==> src/rtl/board_io_ctrl.sv <==
// Board-side user-I/O controller: synchronises and debounces push-buttons and
// slide switches, latches sticky key-press events, and drives a bank of
// active-low seven-segment displays with blank, blink and leading-zero blanking.
module board_io_ctrl #(
  parameter int W_KEY           = 4,
  parameter int W_SW            = 18,
  parameter int N_HEX           = 8,
  parameter int DEBOUNCE_CYCLES = 500000,
  parameter int BLINK_LOG2      = 24
) (
  input  logic                 clk,
  input  logic                 reset_n,
  input  logic [W_KEY-1:0]     key_raw,
  input  logic [W_SW-1:0]      sw_raw,
  output logic [W_KEY-1:0]     key_pressed,
  output logic [W_SW-1:0]      sw_db,
  output logic [W_KEY-1:0]     key_event,
  input  logic [W_KEY-1:0]     event_clr,
  input  logic [4*N_HEX-1:0]   hex_value,
  input  logic [N_HEX-1:0]     hex_blank,
  input  logic [N_HEX-1:0]     hex_blink,
  input  logic                 lz_blank_en,
  output logic [7*N_HEX-1:0]   hex_seg
);

  // Keys and switches share one debounce datapath; keys occupy the low bits.
  localparam int W_IN  = W_KEY + W_SW;
  localparam int CNT_W = $clog2(DEBOUNCE_CYCLES + 1);
  localparam logic [CNT_W-1:0] CNT_LAST = CNT_W'(DEBOUNCE_CYCLES - 1);
  // Idle pin levels: released buttons read high, switches start low.
  localparam logic [W_IN-1:0] SYNC_RST = {{W_SW{1'b0}}, {W_KEY{1'b1}}};

  // Active-low {g,f,e,d,c,b,a} pattern for one hex nibble.
  function automatic logic [6:0] seg_decode(input logic [3:0] nib);
    logic [6:0] seg;
    case (nib)
      4'h0: seg = 7'h40;
      4'h1: seg = 7'h79;
      4'h2: seg = 7'h24;
      4'h3: seg = 7'h30;
      4'h4: seg = 7'h19;
      4'h5: seg = 7'h12;
      4'h6: seg = 7'h02;
      4'h7: seg = 7'h78;
      4'h8: seg = 7'h00;
      4'h9: seg = 7'h10;
      4'hA: seg = 7'h08;
      4'hB: seg = 7'h03;
      4'hC: seg = 7'h46;
      4'hD: seg = 7'h21;
      4'hE: seg = 7'h06;
      default: seg = 7'h0E;
    endcase
    return seg;
  endfunction

  logic [W_IN-1:0]  sync_p0;
  logic [W_IN-1:0]  sync_p1;
  logic [W_IN-1:0]  samp_p2;
  logic [W_IN-1:0]  db_out;
  logic [CNT_W-1:0] db_cnt [W_IN];
  logic [W_KEY-1:0] kp_prev;
  logic [BLINK_LOG2-1:0] pre_cnt;
  logic             blink_phase;
  logic [N_HEX-1:0] lz_dark;
  logic             zero_run;
  logic [7*N_HEX-1:0] seg_next;

  // Stage p0/p1: two-flop synchroniser; stage p2: polarity-normalised sample
  // (keys become active-high) that feeds the debounce comparators.
  always_ff @(posedge clk or negedge reset_n) begin
    if (!reset_n) begin
      sync_p0 <= SYNC_RST;
      sync_p1 <= SYNC_RST;
      samp_p2 <= '0;
    end else begin
      sync_p0 <= {sw_raw, key_raw};
      sync_p1 <= sync_p0;
      samp_p2 <= {sync_p1[W_IN-1:W_KEY], ~sync_p1[W_KEY-1:0]};
    end
  end

  // Per-bit debounce: output follows the sample only after it has differed
  // for DEBOUNCE_CYCLES consecutive cycles; any agreement restarts the count.
  always_ff @(posedge clk or negedge reset_n) begin
    if (!reset_n) begin
      db_out <= '0;
      for (int i = 0; i < W_IN; i++) db_cnt[i] <= '0;
    end else begin
      for (int i = 0; i < W_IN; i++) begin
        if (samp_p2[i] == db_out[i]) begin
          db_cnt[i] <= '0;
        end else if (db_cnt[i] == CNT_LAST) begin
          db_out[i] <= samp_p2[i];
          db_cnt[i] <= '0;
        end else begin
          db_cnt[i] <= db_cnt[i] + CNT_W'(1);
        end
      end
    end
  end

  assign key_pressed = db_out[W_KEY-1:0];
  assign sw_db       = db_out[W_IN-1:W_KEY];

  // Sticky press events from a registered rising-edge detect; a new press
  // beats a simultaneous clear so no event is ever lost.
  always_ff @(posedge clk or negedge reset_n) begin
    if (!reset_n) begin
      kp_prev   <= '0;
      key_event <= '0;
    end else begin
      kp_prev   <= key_pressed;
      key_event <= (key_event & ~event_clr) | (key_pressed & ~kp_prev);
    end
  end

  // Free-running blink prescaler; its MSB is the blink phase.
  always_ff @(posedge clk or negedge reset_n) begin
    if (!reset_n) pre_cnt <= '0;
    else          pre_cnt <= pre_cnt + BLINK_LOG2'(1);
  end

  assign blink_phase = pre_cnt[BLINK_LOG2-1];

  // Leading-zero blanking looks only at nibble values, scanning from the top;
  // digit 0 always stays visible so a zero value still shows "0".
  always_comb begin
    lz_dark  = '0;
    zero_run = 1'b1;
    for (int i = N_HEX - 1; i >= 0; i--) begin
      zero_run   = zero_run & (hex_value[4*i +: 4] == 4'h0);
      lz_dark[i] = lz_blank_en & zero_run & (i != 0);
    end
  end

  // Per-digit segment selection: any dark condition overrides the decode.
  always_comb begin
    seg_next = '1;
    for (int i = 0; i < N_HEX; i++) begin
      if (hex_blank[i] | (hex_blink[i] & blink_phase) | lz_dark[i])
        seg_next[7*i +: 7] = 7'h7F;
      else
        seg_next[7*i +: 7] = seg_decode(hex_value[4*i +: 4]);
    end
  end

  // Registered display output, dark out of reset.
  always_ff @(posedge clk or negedge reset_n) begin
    if (!reset_n) hex_seg <= '1;
    else          hex_seg <= seg_next;
  end

endmodule

==> config.mk <==
export PLATFORM = ihp-sg13g2
export DESIGN_NAME = board_io_ctrl
export DESIGN_NICKNAME = d
export VERILOG_FILES = /design/src/rtl/board_io_ctrl.sv
export SDC_FILE = /design/constraint.sdc
export NUM_CORES = 1
export LEC_CHECK = 0
export BUFFER_PORTS_ARGS = -buffer_cell sg13g2_buf_1
export CORE_UTILIZATION = 55
export DETAILED_ROUTE_END_ITERATION = 6
export PLACE_DENSITY = 0.78
export SYNTH_ARGS = -nofsm -noshare
export SYNTH_HDL_FRONTEND = slang
export SYNTH_SLANG_ARGS = --single-unit
==> constraint.sdc <==
create_clock -name clk -period 1.2 [get_ports clk]
set_input_delay 0.06 -clock clk [delete_from_list [all_inputs] [get_ports clk]]
set_output_delay 0.06 -clock clk [all_outputs]
set_load 0.05 [all_outputs]
==> metrics.txt, run 1 <==
fin crit share 0.965; wirelength, routed 85500 um; nets@finish 3571; max-fanout violation count 1; CTS root buf buf_16; 1st-iter DRT viols 1493; worst-path fanout max 6; worst min path class input pin to flop; P_int approximately 0.04 W; switching share of total power 0.151; hold_ws 0.0437 ns; final weighted congestion in routability-driven placement 0.614; area delta synth->final 10.2%; Hold Violations, Final 0; share of cells above drive strength 1 0.0703; via/cell ratio 6.42; status complete, but fails checks; die height 353 um; failing checks fanout limit; yosys warns 1; hold depth 5; critical path type input pin to flop; GRT overflow 0; top cells by area, synth dfrbpq_1 52%, xnor2_1 6.9%, nor2_1 5.9%; Post-DP HPWL 61400 um; synth unique cells 33; Final WS setup 0.0414 ns; Metal3 WL about 37000 um; first-pass GRT wire length 138000 um; clk slew on worst S/H paths 0.02 ns; Setup Skew 0.00842 ns; Worst setup SP type input pin; pin count of the biggest net entering global routing 17; Metal2 WL roughly 46000 um; Leak Pwr 2800 nW; Starting Density 0.557; I/O pin count 159; Synth top cells by count 594 x dfrbpq_1, 448 x nor2_1, 267 x buf_2; Clock Path Buffers 3; core area between 90000 and 100000 sq um; DRT Pass-1 Iters 6; Setup Viol. Count Final 0; RR Endpoint db_cnt[131]$_DFF_PN0_; Worst-Skew Late Latency ~0.34 ns; top-area cell type share of the netlist area 0.524; sequential share of power 0.586; DP Worst Slack -0.116 ns; Post-Syn Instances 3266; total die area between 100000 and 150000 sq um; H-Tree Depth 4; FP Rows 83; Peak supply drop ~16 mV; # diodes 0; Vias approximately 22000; Mapped Avg Cell Area 17.0 sq um; register area share after synthesis 0.524; synthesized cell area approximately 55000 sq um; Post-synth top flop dfrbpq_1; Hold Path Sink hex_seg[27]$_DFF_PN1_; Slew headroom 0.859; Syn Nets 3343; reg2reg start db_cnt[115]$_DFF_PN0_; Crit. Startpoint hex_value[27]; register bit total from synthesis 594; DRC 0; Core Util, Final 0.614; Metal4 routed WL 2620 um; CTS tree built; DR top layer Metal5; Net Switching 0.00706 W; Highest Clock Rate 0.863 GHz; antenna violations before repair 0; Least-Margin Pin Slew 0.353 ns; Reg2Reg Depth 5; Worst Hold Launch hex_blank[3]; gr usage total 0.0884; WP data arrival approximately 1.4 ns; clock sinks 594; Max Transition Viols Final 0; logic gate share of total power 0.037; R2R Setup Slk 0.05 ns; Die W 353 um; ANT nets after route 0; vias in the first global route 22300; max-cap violations 0; post-DR wirelength/cell roughly 24 um; cell area power density 763 nW/um^2; Tapcell Cnt 0; Port Buffers 158; CTS buffer count 92; Clock Power Share 0.377; Crit path required time 1.39 ns; fin crit period 1.16 ns; crit end category flop; Yosys top cell by area dfrbpq_1; most frequent cell after synthesis dfrbpq_1
==> flip-flops by register name, indices dropped and copies added (netlist names) <==
| name | flops |
|---|---|
| db_cnt | 418 |
| db_out | 22 |
| hex_seg | 56 |
| key_event | 4 |
| kp_prev | 4 |
| pre_cnt | 24 |
| samp_p2 | 22 |
| sync_p0 | 22 |
| sync_p1 | 22 |
==> cell families after synthesis <==
kind of cell	after synthesis	synth area share
AND/OR/NAND/NOR	1336	0.221
buffers and inverters	677	0.0982
flip-flops	594	0.524
XOR/XNOR	385	0.101
AO/OA/AOI/OAI	236	0.0423
multiplexers	38	0.0135
==> placed cells by master, fill, tap and decap left out, types with 108 or more instances in the layout <==
master,instances
nand2_1,146
o21ai_1,110
inv_1,175
nand4_1,157
xor2_1,122
nor4_1,108
nand3_1,120
dfrbpq_1,586
nor2_1,448
xnor2_1,263
buf_1,479
==> critical path: stages <==
cell and delay (ns):
dlygate4sd3_1 0.37, buf_1 0.14, nor4_2 0.19, nand4_1 0.15, buf_2 0.14, o21ai_1 0.09
buf_1 0.15, a221oi_1 0.07
==> routing by layer <==
layer | vias to the layer above | GRT usage
Metal1 | 11600 | -
Metal4 | 4 | 0.000647
Metal3 | 562 | 0.137
Metal5 | - | 0
Metal2 | 10200 | 0.225
==> repair_timing <==
| item | CTS | global route |
|---|---|---|
| setup buffers | 5 | 46 |
| resized for setup | 1 | 46 |
| endpoints found under the hold margin | 61 | 0 |
| cloned | 0 | 0 |
| hold buffers | 52 | 0 |
| pin swaps | 3 | 42 |
| endpoints found under the setup margin | 4 | 147 |
==> worst max path at each step <==
stage,depth (start not counted),endpoint,slack [ns]
floorplan,7,db_out[7]$_DFFE_PN0P_,0.06
global placement,5,db_cnt[49]$_DFF_PN0_,0.08
detailed placement,7,db_cnt[108]$_DFF_PN0_,-0.12
CTS,5,db_cnt[284]$_DFF_PN0_,0.01
global route,6,db_cnt[282]$_DFF_PN0_,-0.04
finish,8,hex_seg[30]$_DFF_PN1_,0.04
==> power by group through the flow <==
stage	clock network [W]	registers (W)	logic (W)
after floorplan	0	0.0275	0.00108
after global placement	0	0.0275	0.00153
after detailed placement	0	0.0276	0.00160
after CTS	0.0178	0.0274	0.00171
after global routing	0.0186	0.0274	0.00188
final	0.0176	0.0274	0.00173
==> cell type report <==
cell class | count | area (sq um)
flip-flops and latches | 594 | 29100
repair buffers | 636 | 5500
clock buffers | 98 | 4450
multi-input cells | 1995 | 21200
fillers | 4704 | 38400
inverters | 175 | 953
==> metrics by stage <==
stage,instances,area (sq um),setup TNS [ns],total power (W)
finish,3498,61200,0,0.0467
global route,3498,61200,-0.141,0.0478
CTS,3452,60500,0,0.0469
detailed placement,3297,55100,-0.929,0.0291
global placement,3294,55100,0,0.0291
floorplan,3266,55500,0,0.0285
Power figures use the tool's default switching activity.
==> run 2: changes to the inputs <==
- CORE_MARGIN: unset -> 30
- clock period: 1.2 -> 1 ns (I/O delays scaled with it)
==> metrics.txt, run 2 (synthesized netlist as in run 1, its figures left out) <==
Max Transition Viols Final 0 (unchanged); Crit. Startpoint db_cnt[49]$_DFF_PN0_; fin crit period between 1 and 1.5 ns; post-DR wirelength/cell 26.3 um (+7.8%); Starting Density 0.557 (unchanged); antenna violations before repair 0 (unchanged); post-route cell area 68800 sq um (+12%); Top reg by flops db_cnt; die height 378 um (+7.1%); FP Rows 83 (unchanged); clk slew on worst S/H paths 0.02 ns (about the same); total die area 143000 sq um (+15%); Leak Pwr 2480 nW (-11%); GRT overflow 0 (unchanged); clock sinks 594 (unchanged); via/cell ratio 6.31 (-1.6%); reg2reg start db_cnt[49]$_DFF_PN0_; Crit path required time 1.20 ns (-0.19 ns); fin crit share 1.15; crit end category flop; largest registers db_cnt (418), hex_seg (56), pre_cnt (24); Post-Layout Cell Count 4053 (+16%); ANT nets after route 0 (unchanged); nets@finish 4126 (+16%); most common cell after layout, fill and taps aside buf_1; Port Buffers 158 (unchanged); area delta synth->final 24.0%; max-fanout violation count 1 (unchanged); # diodes 0 (unchanged); Cell Count Post-Placement 3681 (+12%); pin count of the biggest net entering global routing 17 (unchanged); Worst Hold Launch hex_blink[7]; area post-placement 58400 sq um (+5.9%); Tapcell Cnt 0 (unchanged); first-pass GRT wire length 159000 um (+15%); Peak supply drop 19.5 mV (+19%); highest-count cells in the layout ignoring fill and taps 830 x buf_1, 474 x dfrbpq_1, 359 x nor2_1; DRC 0 (unchanged); Worst-Skew Late Latency 0.34 ns (about the same); gr usage total 0.0890 (+0.000583); worst-path fanout max 3 (-3); worst min path class input pin to flop; Die W 378 um (+7.1%); Post-DP HPWL 68900 um (+12%); max-cap violations 0 (unchanged); Least-Margin Pin Slew 0.291 ns (-0.0617 ns); vias in the first global route 24700 (+11%); share of cells above drive strength 1 0.208 (+0.138); Hold Violations, Final 0 (unchanged); Highest Clock Rate 0.870 GHz; DRT Pass-1 Iters 5 (-1); 1st-iter DRT viols 1690 (+13%); Vias 25600 (+14%); Worst setup SP type flop; I/O pin count 159 (unchanged); critical path type flop to flop; Clock Path Buffers 3 (unchanged); status complete, but fails checks; Setup Viol. Count Final 212 (+212); Slew headroom 0.884 (+0.0246); H-Tree Depth 4 (unchanged); number of flip-flops in the largest register 418 (unchanged); Final WS setup -0.150 ns (-0.191 ns); cell area power density 822 nW/um^2 (+7.7%); CTS tree built; wirelength, routed 107000 um (+25%); failing checks fanout limit, setup timing; final weighted congestion in routability-driven placement 0.555 (-9.5%); CTS root buf buf_16; RSZ-0062 raised after global routing yes; CTS buffer count 92 (unchanged); core area 99500 sq um (unchanged); WP data arrival 1.35 ns (about the same); Setup Skew 0.0173 ns (+0.00885 ns)
==> run 2: final cells by class <==
class / count / area (sq um)
clock buffer: 98 / 4450
fill: 4057 / 30800
sequential: 594 / 29300
timing repair buffer: 1191 / 11000
inverter: 175 / 953
multi-input combinational: 1995 / 23100
==> run 2: stage by stage <==
| step | power [W] | utilization | hold slack (ns) | TNS (ns) | worst slack [ns] |
|---|---|---|---|---|---|
| floorplan | 0.0343 | - | 0.0822 | -1.33 | -0.0607 |
| global placement | 0.0350 | 0.587 | 0.134 | -11.80 | -0.353 |
| detailed placement | 0.0351 | 0.587 | 0.134 | -19.13 | -0.390 |
| CTS | 0.0566 | 0.663 | 0.0000273 | -3.33 | -0.0882 |
| global route | 0.0579 | 0.691 | 0.0197 | -27.66 | -0.238 |
| finish | 0.0566 | 0.691 | 0.0283 | -11.15 | -0.150 |
==> run 2: power by group <==
part / internal (W) / total, W / switching (W)
registers: 0.0327 / 0.0328 / 0.000154
logic: 0.000885 / 0.00242 / 0.00154
clock network: 0.0142 / 0.0213 / 0.00710
total: 0.0478 / 0.0566 / 0.00879
==> run 2: critical path, cell delays in order (launching register included) <==
cell and delay (ns):
dfrbpq_1 0.20, nand4_1 0.26, or4_1 0.30, o21ai_1 0.16
a21oi_2 0.10
==> run 2: routing by layer <==
layer,routed length (um),vias to the layer above,track usage
Metal5,3,-,0
Metal4,5390,2,0.00209
Metal3,39900,936,0.123
Metal2,61400,11900,0.244
Metal1,-,12800,-
==> run 2: timing repair <==
item,in CTS,in global routing
setup buffers,109,132
hold buffers,53,0
setup endpoints to repair,229,383
pin swaps,177,327
hold endpoints to repair,73,0
resized for setup,230,411
==> run 2: worst paths after layout <==
check	depth (start not counted)	slack [ns]	endpoint
max in group asynchronous	5	0.14	db_cnt[313]$_DFF_PN0_
worst max-delay path	4	-0.15	db_cnt[55]$_DFF_PN0_
worst min register to register	0	0.18	sync_p1[16]$_DFF_PN0_
worst min-delay path	4	0.03	hex_seg[54]$_DFF_PN1_
min in group asynchronous	3	0.11	db_cnt[377]$_DFF_PN0_
worst max register to register	4	-0.15	db_cnt[55]$_DFF_PN0_
==> run 3: changes to the inputs <==
- CORE_UTILIZATION: 55 -> 60
- SLEW_MARGIN: unset -> 25
- clock period: 1 -> 1.4 ns (I/O delays scaled with it)
==> metrics.txt, run 3 (synthesized netlist as in run 1, its figures left out) <==
crit-path max cell delay 0.39 ns (+0.09 ns); Clock Power Share 0.377 (about the same); DRT Pass-1 Iters 5 (unchanged); Vias 21800 (-15%); ANT nets after route 0 (unchanged); logic gate share of total power 0.036 (-0.007); Worst Setup EP hex_seg[35]$_DFF_PN1_; Top reg by flops db_cnt; R2R Setup Slk 0.07 ns (+0.22 ns); Fill cells 4192 (+3.3%); Worst Hold Launch hex_value[1]; critical path type input pin to flop; Starting Density 0.604 (+0.0465); share of cells above drive strength 1 0.0430 (-0.165); Slew headroom 0.849 (-0.0346); Worst-Skew Late Latency 0.34 ns (about the same); Setup Skew 0.0219 ns (+0.00462 ns); clock sinks 594 (unchanged); failing checks fanout limit, setup timing; GRT overflow 0 (unchanged); gr usage total 0.0805 (-0.00846); Clock Path Buffers 3 (unchanged); status complete, but fails checks; Setup Viol. Count Final 1 (-99.5%); Least-Margin Pin Slew 0.378 ns (+0.0868 ns); Post-DP HPWL 60900 um (-12%); nets@finish 3418 (-17%); Metal3 WL 35500 um (-11%); RR Endpoint hex_seg[45]$_DFF_PN1_; number of flip-flops in the largest register 418 (unchanged); most common cell after layout, fill and taps aside dfrbpq_1; Max Transition Viols Final 0 (unchanged); Post-Layout Cell Count 3345 (-17%); area of the multi-input gates 21000 sq um (-9.1%); setup TNS -0.0555 ns (+11.10 ns); via/cell ratio 6.52 (+3.2%); Peak supply drop 11.7 mV (-40%); vias in the first global route 21600 (-12%); max-cap violations 0 (unchanged); hold depth 3 (-1); sequential share of power 0.587 (+0.007); cell area power density 670 nW/um^2 (-19%); wirelength, routed 83600 um (-22%); Max stage delay cell, worst path dlygate4sd3_1; P_int 0.0339 W (-29%); Cell Count Post-Placement 3177 (-14%); worst-path fanout max 7 (+4); FP Rows 80 (-3.6%); Worst setup SP type input pin; largest registers db_cnt (418), hex_seg (56), pre_cnt (24); register area 29100 sq um (-0.74%); total die area 133000 sq um (-7.0%); CTS root buf buf_16; first-pass GRT wire length 135000 um (-15%); # diodes 0 (unchanged); Final WS setup -0.0555 ns (+0.0940 ns); final weighted congestion in routability-driven placement 0.580 (+4.5%); Die W 364 um (-3.6%); core area 91900 sq um (-7.7%); WP data arrival 1.68 ns (+0.33 ns); Core Util, Final 0.649 (-0.0416); Metal2 WL 45300 um (-26%); Hold Violations, Final 0 (unchanged); fin crit period about 1.5 ns; Crit. Startpoint hex_value[21]; max-fanout violation count 1 (unchanged); DRC 0 (unchanged); worst path cell trace dlygate4sd3_1 -> buf_1 -> nor4_2 -> nand4_1 -> buf_1 -> nand2_2 -> nor3_1 -> dlygate4sd3_1; Crit path required time 1.62 ns (+0.42 ns); 1st-iter DRT viols 1425 (-16%); antenna violations before repair 0 (unchanged); worst min path class input pin to flop; Tapcell Cnt 0 (unchanged); post-DR wirelength/cell 25.0 um (-5.1%); Net Switching 0.00604 W (-31%); CTS tree built; DP Worst Slack 0.111 ns (+0.501 ns); I/O pin count 159 (unchanged); Reg2Reg Depth 5 (+1); crit end category flop; switching share of total power 0.151 (-0.00436); highest-count cells in the layout ignoring fill and taps 594 x dfrbpq_1, 448 x nor2_1, 390 x buf_1; Metal4 routed WL 2740 um (-49%); reg2reg start pre_cnt[23]$_DFF_PN0_; fin crit share 1.04; die height 364 um (-3.6%); clk slew on worst S/H paths 0.03 ns (about the same); Highest Clock Rate 0.687 GHz; area delta synth->final 7.53%; Port Buffers 158 (unchanged); Leak Pwr 2400 nW (-3.3%); CTS buffer count 92 (unchanged); H-Tree Depth 4 (unchanged); pin count of the biggest net entering global routing 17 (unchanged)
## run 3: metrics by stage
| stage | hold slack [ns] | power [W] | cell area, sq um |
|---|---|---|---|
| after floorplan | 0.102 | 0.0245 | 55500 |
| after global placement | 0.154 | 0.0249 | 54100 |
| after detailed placement | 0.154 | 0.0249 | 54100 |
| after CTS | 0.000368 | 0.0402 | 59500 |
| after global routing | 0.0177 | 0.0409 | 59700 |
| final | 0.0541 | 0.0400 | 59700 |
## run 3: per-layer routing
metal,vias to the layer above,global-route usage,share of wire
Metal5,-,0,0.00059
Metal3,601,0.126,0.42
Metal2,9896,0.203,0.54
Metal1,11300,-,-
Metal4,2,0.000950,0.033
## run 3: cell type report
class / count / share of cell area
Inverter: 175 / 0.0160
Clock buffer: 98 / 0.0745
Sequential cell: 594 / 0.488
Timing Repair Buffer: 483 / 0.0705
Multi-Input combinational cell: 1995 / 0.351
## run 3: what timing repair did
| action | in CTS | in global routing |
|---|---|---|
| hold endpoints to repair | 60 | 16 |
| setup buffers | 0 | 6 |
| hold buffers | 56 | 8 |
| endpoints found under the setup margin | 0 | 8 |
| resized for setup | 0 | 5 |
## run 3: worst min path at each step
stage                                        to
after global routing      hex_seg[49]$_DFF_PN1_
after floorplan           sync_p0[10]$_DFF_PN0_
final                      hex_seg[6]$_DFF_PN1_
after CTS                  hex_seg[6]$_DFF_PN1_
after global placement    sync_p0[13]$_DFF_PN0_
after detailed placement  sync_p0[11]$_DFF_PN0_
## run 3: power groups by stage
stage          Combinational (W)  Clock (W)  Sequential (W)
3_3_place_gp             0.00126          0          0.0236
6_report                 0.00144     0.0151          0.0235
5_1_grt                  0.00157     0.0159          0.0235
2_1_floorplan           0.000929          0          0.0235
3_5_place_dp             0.00130          0          0.0236
4_1_cts                  0.00141     0.0153          0.0235
## run 3: worst max-delay path: cells and delay by family
family | cells | cell delay [ns]
buffers and inverters | 4 | 1.05
AND/OR/NAND/NOR | 4 | 0.55
